`config.mk`:
```
export PLATFORM = asap7
export DESIGN_NAME = instr_loader
export DESIGN_NICKNAME = d
export VERILOG_FILES = /design/src/rtl/instr_loader.sv
export SDC_FILE = /design/constraint.sdc
export NUM_CORES = 1
export LEC_CHECK = 0
export ABC_AREA = 1
export ABC_CLOCK_PERIOD_IN_PS = 350
export BUFFER_PORTS_ARGS = -buffer_cell BUFx2_ASAP7_75t_R
export CAP_MARGIN = 20
export CORE_ASPECT_RATIO = 0.9
export CORE_MARGIN = 1
export CORE_UTILIZATION = 54
export CORNER = TC
export CTS_CLUSTER_DIAMETER = 15
export CTS_CLUSTER_SIZE = 28
export DETAILED_ROUTE_END_ITERATION = 8
export GPL_ROUTABILITY_DRIVEN = 0
export PLACE_DENSITY = 0.8
export SYNTH_ARGS = -nofsm -noshare
export SYNTH_HDL_FRONTEND = slang
export SYNTH_SLANG_ARGS = --single-unit
```
`constraint.sdc`:
```
# times in ps, capacitances in fF
create_clock -name clk -period 350 [get_ports clk]
set_input_delay 52.5 -clock clk [delete_from_list [all_inputs] [get_ports clk]]
set_output_delay 52.5 -clock clk [all_outputs]
set_load 3 [all_outputs]
```
`src/rtl/instr_loader.sv`:
```
// rtl/instr_loader.sv - byte-stream loader writing 9-bit X9 machine code into instruction memory
// Optional trailing checksum byte with CHK/ERR states: define LOADER_CHECKSUM_EN.
module instr_loader #(
  parameter int D = 12
) (
  input  logic         clk,
  input  logic         reset,
  input  logic         start,
  input  logic [7:0]   in_data,
  input  logic         in_valid,
  output logic         in_ready,
  output logic         wr_en,
  output logic [D-1:0] wr_addr,
  output logic [8:0]   wr_data,
  output logic         core_hold,
  output logic         load_done,
  output logic         load_err
);

  localparam int CW = D + 1;
  localparam logic [CW-1:0] MAX_CNT = {1'b1, {D{1'b0}}};

  typedef enum logic [2:0] {
    IDLE,
    CNT_LO,
    CNT_HI,
    INS_LO,
    INS_HI,
`ifdef LOADER_CHECKSUM_EN
    CHK,
    ERR,
`endif
    DONE
  } state_t;

  state_t        state_q;
  logic [7:0]    cnt_lo_q;
  logic [CW-1:0] cnt_q;
  logic [CW-1:0] idx_q;
  logic [7:0]    hold_q;
  logic          in_ready_q;
  logic          wr_en_q;
  logic [D-1:0]  wr_addr_q;
  logic [8:0]    wr_data_q;
  logic          core_hold_q;
  logic          load_done_q;

  logic          fire;
  logic [15:0]   cnt_raw;
  logic [CW-1:0] cnt_d;
  logic [CW-1:0] idx_d;

  // Counts above 2^D clamp so a full-memory load is the largest possible.
  always_comb begin
    fire    = in_valid & in_ready_q;
    cnt_raw = {in_data, cnt_lo_q};
    cnt_d   = (32'(cnt_raw) > 32'(MAX_CNT)) ? MAX_CNT : cnt_raw[CW-1:0];
    idx_d   = idx_q + CW'(1);
  end

`ifdef LOADER_CHECKSUM_EN
  logic [7:0] xor_q;
  logic       load_err_q;

  always_ff @(posedge clk or negedge reset) begin
    if (!reset) begin
      xor_q <= '0;
    end else if (start && !core_hold_q) begin
      xor_q <= '0;
    end else if (fire && (state_q inside {CNT_LO, CNT_HI, INS_LO, INS_HI})) begin
      xor_q <= xor_q ^ in_data;
    end
  end
`endif

  always_ff @(posedge clk or negedge reset) begin
    if (!reset) begin
      state_q     <= IDLE;
      cnt_lo_q    <= '0;
      cnt_q       <= '0;
      idx_q       <= '0;
      hold_q      <= '0;
      in_ready_q  <= 1'b0;
      wr_en_q     <= 1'b0;
      wr_addr_q   <= '0;
      wr_data_q   <= '0;
      core_hold_q <= 1'b0;
      load_done_q <= 1'b0;
`ifdef LOADER_CHECKSUM_EN
      load_err_q  <= 1'b0;
`endif
    end else begin
      wr_en_q <= 1'b0;
      case (state_q)
`ifdef LOADER_CHECKSUM_EN
        IDLE, DONE, ERR: begin
`else
        IDLE, DONE: begin
`endif
          if (start) begin
            state_q     <= CNT_LO;
            idx_q       <= '0;
            in_ready_q  <= 1'b1;
            core_hold_q <= 1'b1;
            load_done_q <= 1'b0;
`ifdef LOADER_CHECKSUM_EN
            load_err_q  <= 1'b0;
`endif
          end
        end
        CNT_LO: begin
          if (fire) begin
            cnt_lo_q <= in_data;
            state_q  <= CNT_HI;
          end
        end
        CNT_HI: begin
          if (fire) begin
            cnt_q <= cnt_d;
            if (cnt_d == '0) begin
`ifdef LOADER_CHECKSUM_EN
              state_q     <= CHK;
`else
              state_q     <= DONE;
              in_ready_q  <= 1'b0;
              core_hold_q <= 1'b0;
              load_done_q <= 1'b1;
`endif
            end else begin
              state_q <= INS_LO;
            end
          end
        end
        INS_LO: begin
          if (fire) begin
            hold_q  <= in_data;
            state_q <= INS_HI;
          end
        end
        INS_HI: begin
          if (fire) begin
            wr_en_q   <= 1'b1;
            wr_addr_q <= idx_q[D-1:0];
            wr_data_q <= {in_data[0], hold_q};
            idx_q     <= idx_d;
            // The final write pulses in the same cycle the core is released.
            if (idx_d == cnt_q) begin
`ifdef LOADER_CHECKSUM_EN
              state_q     <= CHK;
`else
              state_q     <= DONE;
              in_ready_q  <= 1'b0;
              core_hold_q <= 1'b0;
              load_done_q <= 1'b1;
`endif
            end else begin
              state_q <= INS_LO;
            end
          end
        end
`ifdef LOADER_CHECKSUM_EN
        CHK: begin
          if (fire) begin
            in_ready_q  <= 1'b0;
            core_hold_q <= 1'b0;
            if (in_data == xor_q) begin
              state_q     <= DONE;
              load_done_q <= 1'b1;
            end else begin
              state_q    <= ERR;
              load_err_q <= 1'b1;
            end
          end
        end
`endif
        default: begin
          state_q     <= IDLE;
          in_ready_q  <= 1'b0;
          core_hold_q <= 1'b0;
        end
      endcase
    end
  end

  assign in_ready  = in_ready_q;
  assign wr_en     = wr_en_q;
  assign wr_addr   = wr_addr_q;
  assign wr_data   = wr_data_q;
  assign core_hold = core_hold_q;
  assign load_done = load_done_q;
`ifdef LOADER_CHECKSUM_EN
  assign load_err  = load_err_q;
`else
  assign load_err  = 1'b0;
`endif

endmodule

```
`asap7_excerpts/config.mk`:
```
# From asap7/config.mk (excerpt)
# A value set with ?= is a default, which the design's own settings replace.
export DONT_USE_CELLS          = *x1p*_ASAP7* *xp*_ASAP7*
export DONT_USE_CELLS          += SDF* ICG*
export IO_PLACER_H             ?= M4
export IO_PLACER_V             ?= M5
export PLACE_DENSITY ?= 0.60
export MIN_ROUTING_LAYER       ?= M2
export MIN_CLK_ROUTING_LAYER   ?= M4
export MAX_ROUTING_LAYER       ?= M7
```
`asap7_excerpts/tech.lef`:
```
# From asap7/lef/asap7_tech_1x_201209.lef (excerpt)
LAYER M1
  TYPE ROUTING ;
  DIRECTION VERTICAL ;
  PITCH 0.036 ;
  WIDTH 0.018 ;
END M1
LAYER M2
  TYPE ROUTING ;
  DIRECTION HORIZONTAL ;
  WIDTH 0.018 ;
  PITCH 0.045 0.036 ;
END M2
LAYER M3
  TYPE ROUTING ;
  DIRECTION VERTICAL ;
  PITCH 0.036 ;
  WIDTH 0.018 ;
END M3
LAYER M4
  TYPE ROUTING ;
  DIRECTION HORIZONTAL ;
  PITCH 0.048 ;
  WIDTH 0.024 ;
END M4
LAYER M5
  TYPE ROUTING ;
  DIRECTION VERTICAL ;
  PITCH 0.048 ;
  WIDTH 0.024 ;
END M5
LAYER M6
  TYPE ROUTING ;
  DIRECTION HORIZONTAL ;
  PITCH 0.064 ;
  WIDTH 0.032 ;
END M6
LAYER M7
  TYPE ROUTING ;
  DIRECTION VERTICAL ;
  PITCH 0.064 ;
  WIDTH 0.032 ;
  TYPE ROUTING ;
  DIRECTION VERTICAL ;
END M7
# From asap7/lef/asap7sc7p5t_28_R_1x_220121a.lef (excerpt)
SITE asap7sc7p5t
  CLASS CORE ;
  SIZE 0.054 BY 0.270 ;
END asap7sc7p5t
```
`asap7_excerpts/setRC.tcl`:
```
# From asap7/setRC.tcl (excerpt)
# Resistance in kohm and capacitance in fF, per um of wire. Final timing uses extracted values instead.
set_layer_rc -layer M2 -resistance 4.62311E-02 -capacitance 1.84542E-01
set_layer_rc -layer M3 -resistance 3.63251E-02 -capacitance 1.53955E-01
set_layer_rc -layer M4 -resistance 2.03083E-02 -capacitance 1.89434E-01
set_layer_rc -layer M5 -resistance 1.93005E-02 -capacitance 1.71593E-01
set_layer_rc -layer M6 -resistance 1.18619E-02 -capacitance 1.76146E-01
set_layer_rc -layer M7 -resistance 1.25311E-02 -capacitance 1.47030E-01
set_wire_rc -signal -resistance 3.23151E-02 -capacitance 1.73323E-01
set_wire_rc -clock -resistance 5.13971E-02 -capacitance 1.44549E-01
```
`asap7_excerpts/cells.lib`:
```
/* Parts of the Liberty data used for synthesis and timing (excerpt, values as in the source).
   Cells: for some kinds of gate, the type with the most total area after synthesis. Some cells of
   the worst setup path after synthesis are included. Delay tables are given for some arcs of that
   path. All files have the units and conditions of the first. Everything else is left out. */
/* asap7/lib/NLDM/asap7sc7p5t_AO_RVT_TT_nldm_211120.lib.gz */
library (asap7sc7p5t_AO_RVT_TT_nldm_211120) {
  delay_model : table_lookup;
  capacitive_load_unit (1,ff);
  leakage_power_unit : "1pW";
  time_unit : "1ps";
  voltage_unit : "1V";
  nom_temperature : 25;
  nom_voltage : 0.7;
  operating_conditions (PVT_0P7V_25C) {
    process : 1;
    temperature : 25;
    voltage : 0.7;
  }
  cell (AO21x1_ASAP7_75t_R) {
    area : 0.08748;
    leakage_power () {
      value : 121.333;
    }
    pin (Y) {
      direction : output;
      function : "(A1 * A2) + (B)";
      max_capacitance : 46.08;
    }
    pin (A1) {
      direction : input;
      capacitance : 0.556025;
    }
    pin (A2) {
      direction : input;
      capacitance : 0.57002;
    }
    pin (B) {
      direction : input;
      capacitance : 0.570737;
    }
  }
}
/* asap7/lib/NLDM/asap7sc7p5t_INVBUF_RVT_TT_nldm_220122.lib.gz */
library (asap7sc7p5t_INVBUF_RVT_TT_nldm_211120) {
  lu_table_template (delay_template_7x7_x1) {
    variable_1 : input_net_transition;
    variable_2 : total_output_net_capacitance;
  }
  cell (INVx1_ASAP7_75t_R) {
    area : 0.04374;
    leakage_power () {
      value : 51.1588;
    }
    pin (Y) {
      direction : output;
      function : "!A";
      max_capacitance : 46.08;
      timing () {
        related_pin : "A";
        timing_sense : negative_unate;
        timing_type : combinational;
        cell_fall (delay_template_7x7_x1) {
          index_1 ("5, 10, 20, 40, 80, 160, 320");
          index_2 ("0.72, 1.44, 2.88, 5.76, 11.52, 23.04, 46.08");
          values ( \
            "6.00518, 8.39622, 13.0781, 22.4237, 41.1426, 78.379, 153.031", \
            "7.71302, 10.1596, 14.8368, 24.1492, 42.761, 80.0613, 154.617", \
            "10.1061, 13.3743, 18.4017, 27.697, 46.399, 83.5346, 158.105", \
            "13.269, 17.8226, 24.5832, 35.049, 53.655, 90.7296, 165.181", \
            "17.3575, 23.7179, 33.1966, 47.1425, 68.0362, 105.158, 179.514", \
            "22.5185, 31.2389, 44.3655, 63.7283, 92.1292, 134.491, 208.906", \
            "28.6074, 40.4989, 58.5851, 85.3283, 124.678, 182.428, 267.697" \
          );
        }
      }
    }
    pin (A) {
      direction : input;
      capacitance : 0.619928;
    }
  }
}
/* asap7/lib/NLDM/asap7sc7p5t_SEQ_RVT_TT_nldm_220123.lib */
library (asap7sc7p5t_SEQ_RVT_TT_nldm_220123) {
  lu_table_template (delay_template_7x7) {
    variable_1 : input_net_transition;
    variable_2 : total_output_net_capacitance;
  }
  cell (DFFASRHQNx1_ASAP7_75t_R) {
    area : 0.37908;
    leakage_power () {
      value : 288.555;
    }
    pin (QN) {
      direction : output;
      function : "IQN";
      max_capacitance : 46.08;
      timing () {
        related_pin : "CLK";
        timing_sense : non_unate;
        timing_type : rising_edge;
        cell_rise (delay_template_7x7) {
          index_1 ("5, 10, 20, 40, 80, 160, 320");
          index_2 ("0.72, 1.44, 2.88, 5.76, 11.52, 23.04, 46.08");
          values ( \
            "51.286, 56.4726, 65.0016, 79.1087, 103.387, 149.391, 240.437", \
            "53.0107, 58.1956, 66.7304, 80.8384, 105.117, 151.12, 242.151", \
            "56.3661, 61.5683, 70.0939, 84.197, 108.496, 154.343, 245.679", \
            "61.9452, 67.1315, 75.668, 89.7751, 114.05, 160.054, 251.087", \
            "69.8395, 75.034, 83.5705, 97.6775, 121.97, 167.944, 259.157", \
            "80.5917, 85.7686, 94.3048, 108.414, 132.658, 178.637, 269.669", \
            "94.6007, 99.7828, 108.309, 122.414, 146.703, 192.672, 283.54" \
          );
        }
      }
    }
    pin (CLK) {
      direction : input;
      capacitance : 0.462899;
    }
    pin (D) {
      direction : input;
      capacitance : 0.561679;
    }
    pin (RESETN) {
      direction : input;
      capacitance : 0.73979;
    }
    pin (SETN) {
      direction : input;
      capacitance : 1.07945;
    }
    ff (IQN,IQNN) {
      clear : "!SETN";
      clocked_on : "CLK";
      next_state : "!D";
      preset : "!RESETN";
    }
  }
}
/* asap7/lib/NLDM/asap7sc7p5t_SIMPLE_RVT_TT_nldm_211120.lib.gz */
library (asap7sc7p5t_SIMPLE_RVT_TT_nldm_211120) {
  lu_table_template (delay_template_7x7_x1) {
    variable_1 : input_net_transition;
    variable_2 : total_output_net_capacitance;
  }
  cell (NAND2x1_ASAP7_75t_R) {
    area : 0.08748;
    leakage_power () {
      value : 91.2355;
    }
    pin (Y) {
      direction : output;
      function : "(!A) + (!B)";
      max_capacitance : 46.08;
    }
    pin (A) {
      direction : input;
      capacitance : 0.990183;
    }
    pin (B) {
      direction : input;
      capacitance : 0.990331;
    }
  }
  cell (NAND3x1_ASAP7_75t_R) {
    area : 0.16038;
    pin (Y) {
      direction : output;
      function : "(!A) + (!B) + (!C)";
      max_capacitance : 46.08;
      timing () {
        related_pin : "C";
        timing_sense : negative_unate;
        timing_type : combinational;
        cell_rise (delay_template_7x7_x1) {
          index_1 ("5, 10, 20, 40, 80, 160, 320");
          index_2 ("0.72, 1.44, 2.88, 5.76, 11.52, 23.04, 46.08");
          values ( \
            "14.3308, 17.3499, 23.2327, 34.827, 57.7719, 103.452, 194.66", \
            "15.9856, 19.0814, 24.9986, 36.5961, 59.5413, 105.156, 196.358", \
            "19.6811, 22.6392, 28.6298, 40.2917, 63.1723, 108.762, 199.952", \
            "26.6235, 30.1082, 36.1532, 47.869, 70.7125, 116.105, 207.285", \
            "36.7988, 41.532, 49.5741, 63.0494, 86.2338, 131.619, 222.094", \
            "51.4997, 57.6009, 69.02, 86.9376, 115.85, 161.586, 252.405", \
            "73.8388, 82.1923, 96.8506, 121.216, 160.537, 220.187, 313.753" \
          );
        }
      }
    }
    pin (A) {
      direction : input;
      capacitance : 1.29358;
    }
    pin (B) {
      direction : input;
      capacitance : 1.26033;
    }
    pin (C) {
      direction : input;
      capacitance : 1.208;
    }
  }
  cell (NOR2x1_ASAP7_75t_R) {
    area : 0.08748;
    leakage_power () {
      value : 82.0628;
    }
    pin (Y) {
      direction : output;
      function : "(!A * !B)";
      max_capacitance : 46.08;
    }
    pin (A) {
      direction : input;
      capacitance : 1.00136;
    }
    pin (B) {
      direction : input;
      capacitance : 1.01718;
    }
  }
}
```
# ---- The excerpt's cells in the synthesized netlist
# cell count total_area_um2
set synth_cells_by_type {}
lappend synth_cells_by_type {DFFASRHQNx1 69 26.157}
lappend synth_cells_by_type {NOR2x1 48 4.199}
lappend synth_cells_by_type {INVx1 84 3.674}
lappend synth_cells_by_type {NAND2x1 37 3.237}
lappend synth_cells_by_type {AO21x1 30 2.624}
lappend synth_cells_by_type {NAND3x1 11 1.764}
lappend synth_cells_by_type {{other types (18)} 123 14.216}
lappend synth_cells_by_type {{all cells} 402 55.871}

# ---- Worst setup path after synthesis, arc by arc
# Ideal clock, no wire load.
dict set report synth_launch {
  path_kind {reg-to-reg}
  launch_clock_arrival_ps 0.0
}
# cell arc edges input_transition_ps load_fF arc_delay_ps t_out_ps
set synth_path_arcs {}
lappend synth_path_arcs {DFFASRHQNx1 {CLK to QN} {rise to rise} 0.0 5.14 74.3 74.3}
lappend synth_path_arcs {NOR2x2 {A to Y} {rise to fall} 58.1 5.05 30.6 105.0}
lappend synth_path_arcs {NAND2x2 {A to Y} {fall to rise} 32.8 5.96 29.8 134.7}
lappend synth_path_arcs {NOR2x2 {B to Y} {rise to fall} 36.7 6.91 27.3 162.0}
lappend synth_path_arcs {NAND2x1 {B to Y} {fall to rise} 31.4 2.24 23.8 185.9}
lappend synth_path_arcs {INVx1 {A to Y} {rise to fall} 28.1 1.10 13.4 199.2}
lappend synth_path_arcs {OAI21x1 {A1 to Y} {fall to rise} 14.3 0.99 14.3 213.5}
lappend synth_path_arcs {NAND2x1 {A to Y} {rise to fall} 17.7 1.42 12.6 226.1}
lappend synth_path_arcs {AND2x2 {A to Y} {fall to fall} 15.9 1.15 23.3 249.4}
lappend synth_path_arcs {NAND3x1 {C to Y} {fall to rise} 9.1 0.95 16.7 266.1}
lappend synth_path_arcs {OAI21x1 {A2 to Y} {rise to fall} 21.1 0.99 12.2 278.3}
lappend synth_path_arcs {NAND2x1 {B to Y} {fall to rise} 19.6 1.90 18.5 296.8}
lappend synth_path_arcs {OAI21x1 {A2 to Y} {rise to fall} 24.0 0.95 12.5 309.3}
lappend synth_path_arcs {NAND2x1 {A to Y} {fall to rise} 20.7 0.56 15.3 324.6}
dict set report synth_capture {
  arrival_time_ps 324.6
  required_time_ps 326.5
  path_slack_ps 1.9
}

==> impl_metrics.py <==
metrics = {
    "floorplanning": {
        "ios": 38,
        "fp.coreArea_um2": 101,
        "fp.dieW_um": 12.7,
        "rows": 35,
        "die_h_um": 11.6,
        "start_util_pct": 55.3,
        "fp.dieArea_um2": 148,
    },
    "route": {
        "avgRoutedWirePerCell_um": 1.53,
        "drt_first_pass_iters": 2,
        "drt-initial-drc-count": 134,
        "wl_um": 922,
        "viasPerCell": 6.16,
        "vias": 3700,
        "drc": 0,
        "postRouteAntennaNets": 0,
    },
    "synthesis": {
        "syn_inst": 402,
        "synth_top_area_share_pct": 46.8,
        "synth_ff_type": "DFFASRHQNx1",
        "synth_area_um2": 55.9,
        "synthTopCellsByCount": "84 x INVx1, 69 x DFFASRHQNx1, 48 x NOR2x1",
        "async_flop_share_pct": 100,
        "synth.avg_cell_area_um2": 0.139,
        "ys_seq_area_share_pct": 46.8,
        "synth.distinct_cells": 24,
        "synth_most_common_cell": "INVx1",
        "ys_ff_latch": 69,
        "ys_warn_count": 1,
        "synth_top_cell_by_area": "DFFASRHQNx1",
        "synth.area.top_cells": "DFFASRHQNx1 47%, NOR2x1 7.5%, INVx1 6.6%, NAND2x1 5.8%, AO21x1 4.7%",
    },
    "cells_and_area": {
        "drive_gt1_share_pct": 21.1,
        "nNetsFinal": 538,
        "multiInputGateArea_um2": 25.1,
        "diodes": 0,
        "fillers": 533,
        "syn_to_final_growth_pct": 19.1,
        "seq_area_um2": 26.2,
    },
    "setup_path": {
        "crit_required_ps": 398,
        "worstPathArrival_ps": 392,
        "start_kind": "flip-flop",
        "crit_path_max_fanout": 5,
        "path_class": "flip-flop to flip-flop",
        "endpoint_kind": "flip-flop",
    },
    "timing": {
        "slew_headroom_pct": 51.2,
        "setup_ws_ps": 6.20,
        "finalHoldViolCount": 0,
        "finalMaxSlewViolations": 0,
        "fin_crit_ps": 344,
        "rsz0062_at_grt": "yes",
        "finalCritPeriodShare_pct": 98.2,
        "max_freq_mhz": 2910,
        "worst_pin_slew_ps": 156,
        "fin_skew_ps": 4.08,
        "setup_violations": 0,
    },
    "cts": {
        "cts-htree-levels": 3,
        "cts_root_buf": "BUFx4",
        "cts_tree": "done",
        "cts_resized": 0,
        "clk_latency_ps": 64,
        "post-cts-setup-buffers": 0,
        "clk_pin_slew_worst_paths_ps": 28,
        "cts.path.max_buffers": 2,
        "numCtsBuffers": 9,
        "hold_buffers": 0,
        "cts.sinks": 69,
    },
    "global_routing": {
        "grt.total_usage_pct": 7.89,
        "grt_overflow_total": 0,
        "grt_pass1_wl_um": 1550,
        "grt_start_max_net_pins": 37,
        "grt_pass1_vias": 3406,
    },
    "place": {
        "place_ws_ps": 4.38,
        "io_buffers": 36,
        "dp_hpwl_um": 696,
    },
    "power_and_ir_drop": {
        "p_leak_nw": 53.9,
        "power_density_nw_per_um2": 4910,
        "ir_drop_uv": 2480,
        "p_total_mw": 0.327,
    },
    "worst_hold_path": {
        "hp-class": "input pin to flip-flop",
    },
    "outcome": {
        "status": "finished clean",
    },
    "job": {
        "drv_cap": 0,
    },
}
worst max-delay path, cell delays in order (launching register included):
cell	delay, ps
DFFASRHQNx1	71
NOR2x2	25
NAND2x2	26
NOR2x2	27
BUFx6f	24
AOI21x1	13
OAI21x1	13
NAND2x1	20
OAI21x1	17
NOR3x1	16
NAND2x1	17
AOI21x1	28
NAND3x1	15
NAND2x1	13
layer usage:
layer,global-route usage (%),part of all wire (%),wire (µm),up-vias
M1,-,-,-,1449
M2,19.2,39,356,2018
M3,14.6,48,441,197
M4,2.27,10,93,36
M5,2.92,3.3,30,0
M6,0,0,0,0
M7,0,0,0,-
state kept, by name, summed over array words and instances (netlist names):
name / flops
cnt_q: 13
idx_q: 13
wr_addr: 12
wr_data: 9
cnt_lo_q: 8
hold_q: 8
state_q: 3
core_hold: 1
load_done: 1
wr_en: 1
layout make-up:
cell class | count | share of cell area [%]
Sequential cell | 69 | 39.3
Multi-Input combinational cell | 235 | 37.7
Timing Repair Buffer | 57 | 7.06
Inverter | 84 | 5.52
Tie cell | 70 | 4.60
Tap cell | 70 | 3.07
Clock buffer | 9 | 1.38
Clock inverter | 7 | 1.38
layout by cell type, fill, tap and decap left out:
cell type	n
AOI22x1	1
AND4x1	3
OR4x1	1
AND2x2	5
AO32x1	7
NAND2x2	2
BUFx4	9
AOI21x1	11
NOR3x1	4
TIEHIx1	69
NOR2x2	3
AND3x1	8
AO21x1	30
INVx5	2
AO22x1	16
OAI21x1	17
INVx6	2
NAND2x1	37
OA21x2	14
NAND3x1	11
INVx4	1
OR3x1	2
TIELOx1	1
INVx3	1
CKINVDCx5p33	1
BUFx6f	4
INVx1	84
XOR2x2	15
BUFx2	36
BUFx3	17
DFFASRHQNx1	69
NOR2x1	48
cells by family after synthesis:
family | after synthesis | synth area share, %
compound gates | 96 | 18.6
flops | 69 | 46.8
other cells | 2 | 0.157
buf+inv | 96 | 8.14
simple gates | 124 | 22.0
xor+xnor | 15 | 4.31
stage by stage:
stage,instance area [µm²],hold slack [ps],instances,setup TNS [ps],util (%)
2_1_floorplan,58.8,31.3,470,0,-
3_3_place_gp,64.2,63.1,580,0,63.5
3_5_place_dp,64.2,63.8,580,0,63.5
4_1_cts,66.0,6.92,596,0,65.3
5_1_grt,66.5,3.27,601,-18.0,65.9
6_report,66.5,6.80,601,0,65.9
final timing paths:
check | from | endpoint | slack, ps | cells past startpoint
worst max-delay path | idx_q[0]$_DFFE_PN0P_ | load_done$_DFFE_PN0P_ | 6 | 13
worst min-delay path | in_data[5] | hold_q[5]$_DFFE_PN0P_ | 7 | 2
worst max register to register | idx_q[0]$_DFFE_PN0P_ | load_done$_DFFE_PN0P_ | 6 | 13
worst min register to register | cnt_q[0]$_DFFE_PN0P_ | cnt_q[0]$_DFFE_PN0P_ | 64 | 1
max in group asynchronous | reset | cnt_lo_q[0]$_DFFE_PN0P_ | 238 | 2
min in group asynchronous | reset | wr_addr[2]$_DFFE_PN0P_ | 14 | 1
power by group:
part	switching (mW)	leakage, nW	internal (mW)
clock	0.0987	1.96	0.0586
combinational	0.0130	40.4	0.00262
sequential	0	11.6	0.154
total	0.112	53.9	0.215
Note: power is estimated with default switching activity, not from simulation.
